--- config.mk ---
export PLATFORM = ihp-sg13g2
export DESIGN_NAME = ad_merge
export DESIGN_NICKNAME = d
export VERILOG_FILES = /design/src/rtl/ad_pkg.sv /design/src/rtl/ad_merge_fifo.sv /design/src/rtl/ad_merge.sv
export SDC_FILE = /design/constraint.sdc
export NUM_CORES = 1
export LEC_CHECK = 0
export ABC_AREA = 1
export BUFFER_PORTS_ARGS = -buffer_cell sg13g2_buf_1
export CORE_MARGIN = 17
export CORE_UTILIZATION = 64
export CTS_CLUSTER_SIZE = 6
export DETAILED_ROUTE_END_ITERATION = 6
export PLACE_DENSITY = 0.95
export SLEW_MARGIN = 5
export SYNTH_ARGS = -nofsm -noshare
export SYNTH_HDL_FRONTEND = slang
export SYNTH_SLANG_ARGS = --single-unit
--- constraint.sdc ---
create_clock -name clk_sys -period 10.6 [get_ports clk_sys]
set_input_delay 2.65 -clock clk_sys [delete_from_list [all_inputs] [get_ports clk_sys]]
set_output_delay 2.65 -clock clk_sys [all_outputs]
set_load 0.05 [all_outputs]
--- src/rtl/ad_pkg.sv ---
// Shared definitions for the AD merge block: fx bus address decode and register map.
package ad_pkg;

  localparam int FX_AW   = 22;
  localparam int DEV_W   = 6;
  localparam int HIT_MSB = 21;
  localparam int HIT_LSB = 16;
  localparam int OFF_MSB = 7;
  localparam int OFF_LSB = 0;
  localparam int REG_W   = 8;

  typedef enum logic [REG_W-1:0] {
    REG_CH_EN_LO = 8'h00,
    REG_CH_EN_HI = 8'h01,
    REG_OVF_LO   = 8'h02,
    REG_OVF_HI   = 8'h03,
    REG_LEVEL    = 8'h04,
    REG_DROP     = 8'h05
  } reg_off_e;

  function automatic logic addr_hit(input logic [FX_AW-1:0] addr,
                                    input logic [DEV_W-1:0] dev_id);
    return addr[HIT_MSB:HIT_LSB] == dev_id;
  endfunction

endpackage

--- src/rtl/ad_merge_fifo.sv ---
// Synchronous FIFO carrying {channel, sample} words from the arbiter to the output stream.
module ad_merge_fifo #(
  parameter int W     = 20,
  parameter int DEPTH = 16
) (
  input  logic                       clk_sys,
  input  logic                       rst,
  input  logic                       push,
  input  logic [W-1:0]               push_data,
  input  logic                       pop,
  output logic [W-1:0]               pop_data,
  output logic                       empty,
  output logic                       full,
  output logic [$clog2(DEPTH):0]     level
);

  localparam int AW = $clog2(DEPTH);
  localparam int CNT_W = AW + 1;

  logic [W-1:0]     mem [DEPTH];
  logic [AW-1:0]    wr_ptr_q, wr_ptr_d;
  logic [AW-1:0]    rd_ptr_q, rd_ptr_d;
  logic [CNT_W-1:0] count_q, count_d;
  logic             do_push, do_pop;

  assign empty   = (count_q == '0);
  assign full    = (count_q == CNT_W'(DEPTH));
  assign level   = count_q;
  assign do_push = push && !full;
  assign do_pop  = pop && !empty;

  // NOTE: the storage array has no reset; only pointers are reset, and the head is
  // forced to zero while empty so the outputs still read 0 out of reset.
  assign pop_data = empty ? '0 : mem[rd_ptr_q];

  always_ff @(posedge clk_sys) begin
    if (do_push) mem[wr_ptr_q] <= push_data;
  end

  always_comb begin
    wr_ptr_d = wr_ptr_q;
    rd_ptr_d = rd_ptr_q;
    count_d  = count_q;
    if (do_push) wr_ptr_d = wr_ptr_q + AW'(1);
    if (do_pop)  rd_ptr_d = rd_ptr_q + AW'(1);
    if (do_push && !do_pop)      count_d = count_q + CNT_W'(1);
    else if (do_pop && !do_push) count_d = count_q - CNT_W'(1);
  end

  always_ff @(posedge clk_sys or posedge rst) begin
    if (rst) begin
      wr_ptr_q <= '0;
      rd_ptr_q <= '0;
      count_q  <= '0;
    end else begin
      wr_ptr_q <= wr_ptr_d;
      rd_ptr_q <= rd_ptr_d;
      count_q  <= count_d;
    end
  end

endmodule

--- src/rtl/ad_merge.sv ---
// Merges NCH AD sample channels into one tagged stream through per-channel hold
// registers, a round-robin arbiter and an output FIFO; fx bus control/status registers.
module ad_merge
  import ad_pkg::*;
#(
  parameter int NCH   = 8,
  parameter int DW    = 16,
  parameter int DEPTH = 16,
  parameter int CW    = 4
) (
  input  logic                clk_sys,
  input  logic                rst,
  input  logic [DEV_W-1:0]    dev_id,
  input  logic [NCH*DW-1:0]   ad_data,
  input  logic [NCH-1:0]      ad_vld,
  output logic [DW-1:0]       m_data,
  output logic [CW-1:0]       m_ch,
  output logic                m_vld,
  input  logic                m_rdy,
  input  logic [FX_AW-1:0]    fx_waddr,
  input  logic                fx_wr,
  input  logic [REG_W-1:0]    fx_data,
  input  logic [FX_AW-1:0]    fx_raddr,
  input  logic                fx_rd,
  output logic [REG_W-1:0]    fx_q
);

  localparam int FW = CW + DW;
  localparam int LW = $clog2(DEPTH) + 1;
  localparam logic [15:0] CH_MASK = 16'((32'd1 << NCH) - 32'd1);

  logic [15:0]      ch_en_q, ch_en_d;
  logic [15:0]      ovf_q, ovf_d, ovf_set, ovf_clr;
  logic [7:0]       drop_q, drop_d;
  logic [8:0]       drop_sum;
  logic [4:0]       n_drop;
  logic [NCH-1:0]   pend_q, pend_d;
  logic [DW-1:0]    hold_q [NCH];
  logic [DW-1:0]    hold_d [NCH];
  logic [CW-1:0]    last_q, last_d;
  logic [REG_W-1:0] fx_rdata_q, fx_rdata_d, rdata;

  logic             hi_found, lo_found;
  logic [CW-1:0]    hi_idx, lo_idx;
  logic [DW-1:0]    hi_data, lo_data;
  logic             gnt_vld;
  logic [CW-1:0]    gnt_idx;
  logic [DW-1:0]    gnt_data;

  logic [FW-1:0]    fifo_head;
  logic             fifo_empty, fifo_full;
  logic [LW-1:0]    fifo_level;

  logic             wr_hit, rd_hit;
  logic [REG_W-1:0] wr_off, rd_off;
  logic             unused_addr_bits;

  assign unused_addr_bits = ^{fx_waddr[HIT_LSB-1:OFF_MSB+1], fx_raddr[HIT_LSB-1:OFF_MSB+1]};

  // Round robin: the lowest pending index above the last grant wins, otherwise wrap to
  // the lowest pending index overall.
  // NOTE: every always_comb output gets a default before any branch, so no latch can form.
  always_comb begin
    hi_found = 1'b0;
    hi_idx   = '0;
    hi_data  = '0;
    lo_found = 1'b0;
    lo_idx   = '0;
    lo_data  = '0;
    for (int i = NCH - 1; i >= 0; i--) begin
      if (pend_q[i]) begin
        lo_found = 1'b1;
        lo_idx   = CW'(i);
        lo_data  = hold_q[i];
        if (CW'(i) > last_q) begin
          hi_found = 1'b1;
          hi_idx   = CW'(i);
          hi_data  = hold_q[i];
        end
      end
    end
    gnt_vld  = lo_found && !fifo_full;
    gnt_idx  = hi_found ? hi_idx : lo_idx;
    gnt_data = hi_found ? hi_data : lo_data;
    last_d   = gnt_vld ? gnt_idx : last_q;
  end

  // A grant frees the hold register in the same cycle, so a simultaneous new sample
  // is accepted rather than counted as an overflow.
  always_comb begin
    pend_d  = pend_q;
    hold_d  = hold_q;
    ovf_set = '0;
    n_drop  = '0;
    for (int k = 0; k < NCH; k++) begin
      if (gnt_vld && gnt_idx == CW'(k)) pend_d[k] = 1'b0;
      if (ad_vld[k] && ch_en_q[k]) begin
        if (!pend_d[k]) begin
          hold_d[k] = ad_data[k*DW +: DW];
          pend_d[k] = 1'b1;
        end else begin
          ovf_set[k] = 1'b1;
          n_drop     = n_drop + 5'd1;
        end
      end
    end
    drop_sum = {1'b0, drop_q} + {4'b0, n_drop};
    drop_d   = drop_sum[8] ? 8'hFF : drop_sum[7:0];
  end

  always_comb begin
    wr_hit  = fx_wr && addr_hit(fx_waddr, dev_id);
    wr_off  = fx_waddr[OFF_MSB:OFF_LSB];
    ch_en_d = ch_en_q;
    ovf_clr = '0;
    if (wr_hit) begin
      case (wr_off)
        REG_CH_EN_LO: ch_en_d[7:0]  = fx_data;
        REG_CH_EN_HI: ch_en_d[15:8] = fx_data;
        REG_OVF_LO:   ovf_clr[7:0]  = fx_data;
        REG_OVF_HI:   ovf_clr[15:8] = fx_data;
        default:      ;
      endcase
    end
    ch_en_d = ch_en_d & CH_MASK;
    // A new overflow wins over a same-cycle write-1-to-clear.
    ovf_d   = ((ovf_q & ~ovf_clr) | ovf_set) & CH_MASK;
  end

  always_comb begin
    rd_hit = fx_rd && addr_hit(fx_raddr, dev_id);
    rd_off = fx_raddr[OFF_MSB:OFF_LSB];
    rdata  = '0;
    case (rd_off)
      REG_CH_EN_LO: rdata = ch_en_q[7:0];
      REG_CH_EN_HI: rdata = ch_en_q[15:8];
      REG_OVF_LO:   rdata = ovf_q[7:0];
      REG_OVF_HI:   rdata = ovf_q[15:8];
      REG_LEVEL:    rdata = 8'(fifo_level);
      REG_DROP:     rdata = drop_q;
      default:      rdata = '0;
    endcase
    fx_rdata_d = rd_hit ? rdata : '0;
  end

  // NOTE: sequential state uses non-blocking assignments so every flop samples
  // pre-edge values regardless of process ordering.
  always_ff @(posedge clk_sys or posedge rst) begin
    if (rst) begin
      ch_en_q    <= '0;
      ovf_q      <= '0;
      drop_q     <= '0;
      pend_q     <= '0;
      last_q     <= CW'(NCH - 1);
      fx_rdata_q <= '0;
      for (int k = 0; k < NCH; k++) hold_q[k] <= '0;
    end else begin
      ch_en_q    <= ch_en_d;
      ovf_q      <= ovf_d;
      drop_q     <= drop_d;
      pend_q     <= pend_d;
      last_q     <= last_d;
      fx_rdata_q <= fx_rdata_d;
      hold_q     <= hold_d;
    end
  end

  ad_merge_fifo #(
    .W     (FW),
    .DEPTH (DEPTH)
  ) u_fifo (
    .clk_sys   (clk_sys),
    .rst       (rst),
    .push      (gnt_vld),
    .push_data ({gnt_idx, gnt_data}),
    .pop       (m_vld && m_rdy),
    .pop_data  (fifo_head),
    .empty     (fifo_empty),
    .full      (fifo_full),
    .level     (fifo_level)
  );

  assign m_vld  = !fifo_empty;
  assign m_ch   = fifo_head[FW-1 -: CW];
  assign m_data = fifo_head[DW-1:0];
  assign fx_q   = fx_rdata_q;

endmodule
==> results.md <==
- Slew headroom: 0.649
- Count leader, synth: dfrbpq_1
- Clk network pwr share: 0.258
- Detailed Route WL: 126000 microns
- Top cells by count, synth: dfrbpq_1, a21oi_1, mux2_1
- Final core occ: 0.778
- Synth warnings: 1
- Top cell by count, worst path: nand3_1
- Failing checks: max-fanout violations
- TritonCTS buffer count: 99
- CTS tree: built
- Taps Inserted: 0
- Crit path max-delay family: simple AND/OR/NAND/NOR gates
- Fin nets: around 3400
- PD cells: between 150 and 200 nW/um^2
- RD Place Congestion: roughly 0.6
- Maxcap violations: 0
- Comb power frac: 0.341
- WL/cell: 38.7 microns
- Metal4 wire length: 20300 microns
- Sw frac: 0.351
- Clock tree buffer depth: 3
- Critical path's slowest cell: nand4_1
- Crit-path cells: buf_1 > nand2_1 > inv_1 > nand3_1 > nand2_2 > nand3_1 > nand3_1 > nand3_1 > nand3_1 > nand3_1 > nand3_1 > nand2_1 > nor2b_2 > a21oi_2 > o21ai_1 > nand2_2 > a21oi_2 > nand4_1 > nand2_2
- Metal2 wire length: ~56000 microns
- Hold crit path type: flop to flop
- Fmax achieved: 187 MHz
- Area contributors post-synth: dfrbpq_1, mux2_1, a21oi_1
- I/O Buffers: 210
- Diodes inserted: 0
- First-pass GRT wire length: 187000 microns
- Remaining DRCs: 0
- Area Growth Syn to Fin: 19.7%
- Int Power: roughly 5.6 mW
- Clock Latency Late Sink: ~0.43 ns
- Seq pwr share: 0.401
- Post-synth top area cell: dfrbpq_1
- CP max FO: 7
- Setup total negative slack: 0 ns
- Period minus WS final: roughly 5.4 ns
- Drt pass-1 iters: 5
- Die height: slightly below 300 microns
- Cell Area, Synth: between 40000 and 50000 sq um
- DP Wirelength: approximately 80000 microns
- Total track usage: 0.181
- First-iteration detailed-routing DRC count: 2907
- FP Rows: slightly below 70
- Number of global-route vias before repair: around 23000
- Top cell type's share of synthesized area: 0.534
- Via density: 7.56
- Hold WS: ~0.3 ns
- Die ar.: 89100 sq um
- Critical path class: primary input to flop
- Core Region: around 70000 sq um
- Antenna-violating nets left: 0
- CP required: around 11 ns
- Largest net degree at the start of global routing: 17
- Clk sinks: 488
- Crit. End Element: flop
- Net switching power: approximately 3.0 mW
- CP startpoint kind: primary input
- Worst EP arrival: approximately 5.6 ns
- Fraction of layout cells with a size suffix above 1: 0.0561
- Peak VDD IR: ~3.5 mV
- Synth unique cells: 39
- Worst Max-Slew Pin Slew: 0.879 ns
- Metal3 wire length: roughly 50000 microns
- Max-fanout violation count: 1
- Synth Flop Type: dfrbpq_1
- Seq cells post-synth: slightly below 500
- Status: finished, violations left
- Initial antenna violation count: 0
- I/O Pins: about 230
- Final Slew Violations: 0
- Final number of setup-violating endpoints: 0
- Via Count: ~25000
- H-tree Lvls: 4
- RSZ-0062 raised after global routing: no
- WP buf/inv: 2
- Mapped Cells: 2601
- CP peak stage delay: roughly 0.48 ns
- Starting Density: 0.650
- Gr ovfl total: 0
- Sequential share of the synthesized area: 0.534
- Tcrit/Tclk final: 0.506
- Max layer used: Metal5
- P_leak: 1480 nW
- Hold Vio Cnt, Final: 0
- Avg Cell Area, Syn: between 15 and 20 sq um
- CTS resizes: 0
- Reg clk slew, reported paths: 0.02 ns
- Setup Fix Bufs, Post-CTS: 0
- Setup Skew: around 0.014 ns
- Count of hold-fix buffers inserted at cts: 0
- CTS Root Cell: buf_8
- Die Span X: ~300 microns
==> layout by cell type, fill, tap and decap left out, types with 33 or more instances in the layout <==
cell type	n
a21oi_1	284
o21ai_1	242
buf_16	112
nand2_2	33
nand2_1	266
dfrbpq_1	488
buf_1	484
nor2_1	135
tiehi	304
nand3_1	180
inv_1	192
a22oi_1	55
mux2_1	278
a221oi_1	46
==> final cells by class <==
class,instances,area (sq um)
sequential,488,23900
multi-input combinational,1666,17600
fill,2086,15300
clock buffer,113,5100
timing repair buffer,484,3510
tie,305,2210
inverter,206,1210
clock inverter,1,10.9
==> stage by stage <==
step / setup WS, ns / total power, mW / instance area, sq um / std cells
after floorplan: 4.62 / 5.22 / 47000 / 2904
after global placement: 5.36 / 5.86 / 48500 / 3149
after detailed placement: 5.06 / 6.03 / 48500 / 3149
after CTS: 5.40 / 8.44 / 53600 / 3263
after global routing: 5.08 / 8.83 / 53600 / 3263
final: 5.24 / 8.60 / 53600 / 3263
==> power by group through the flow <==
stage	Clock [mW]	Combinational, mW	Sequential (mW)
after floorplan	0	1.88	3.33
after global routing	2.27	3.10	3.46
after CTS	2.20	2.81	3.43
final	2.22	2.93	3.44
after detailed placement	0	2.61	3.42
after global placement	0	2.47	3.39
==> worst paths after layout <==
check                                       from                 endpoint  slack, ns  depth (start not counted)
max in group asynchronous                    rst  hold_q[114]$_DFFE_PP0P_       6.58                          8
setup / recovery                       ad_vld[1]      drop_q[6]$_DFF_PP0_       5.24                         19
setup reg to reg           last_q[2]$_DFFE_PP1P_      drop_q[6]$_DFF_PP0_       5.98                         25
min in group asynchronous                    rst   hold_q[30]$_DFFE_PP0P_       2.53                          2
hold reg to reg               ovf_q[5]$_DFF_PP0_       ovf_q[5]$_DFF_PP0_       0.30                          2
hold / removal                ovf_q[5]$_DFF_PP0_       ovf_q[5]$_DFF_PP0_       0.30                          2
==> state kept, by name, indices dropped and copies added (netlist names), 5 cells and up <==
signal,flops
fx_q,8
pend_q,8
u_fifo.mem,304
hold_q,128
u_fifo.level,5
drop_q,8
ovf_q,8
ch_en_q,8
==> metal layers <==
layer / vias to the layer above / GRT usage
Metal1: 10300 / -
Metal2: 11500 / 0.452
Metal3: 2785 / 0.252
Metal4: 141 / 0.0456
Metal5: - / 0.00161
==> worst reg2reg max path, stage by stage (launching register included) <==
cell      delay (ns)
dfrbpq_1        0.42
nand2_2         0.13
nor2_1          0.36
nor2_2          0.13
nand2_1         0.12
nor3_2          0.08
nor2_1          0.23
buf_1           0.28
inv_8           0.06
nand2_2         0.06
o21ai_1         0.12
nor2_2          0.16
nand3_1         0.23
nand3_1         0.18
nand3_1         0.23
nand3_1         0.17
nand3_1         0.21
inv_2           0.07
nand2_2         0.06
xor2_1          0.13
nor2_1          0.08
o21ai_1         0.17
nand2_2         0.10
a21oi_2         0.10
nand4_1         0.48
nand2_2         0.11
==> cell families after synthesis <==
| logic type | share of synthesized area |
|---|---|
| compound gates | 0.140 |
| simple gates | 0.133 |
| mux | 0.113 |
| buf+inv | 0.0721 |
| other cells | 0.000324 |
| flops | 0.534 |
| xor+xnor | 0.00843 |
Power figures use the tool's default switching activity.
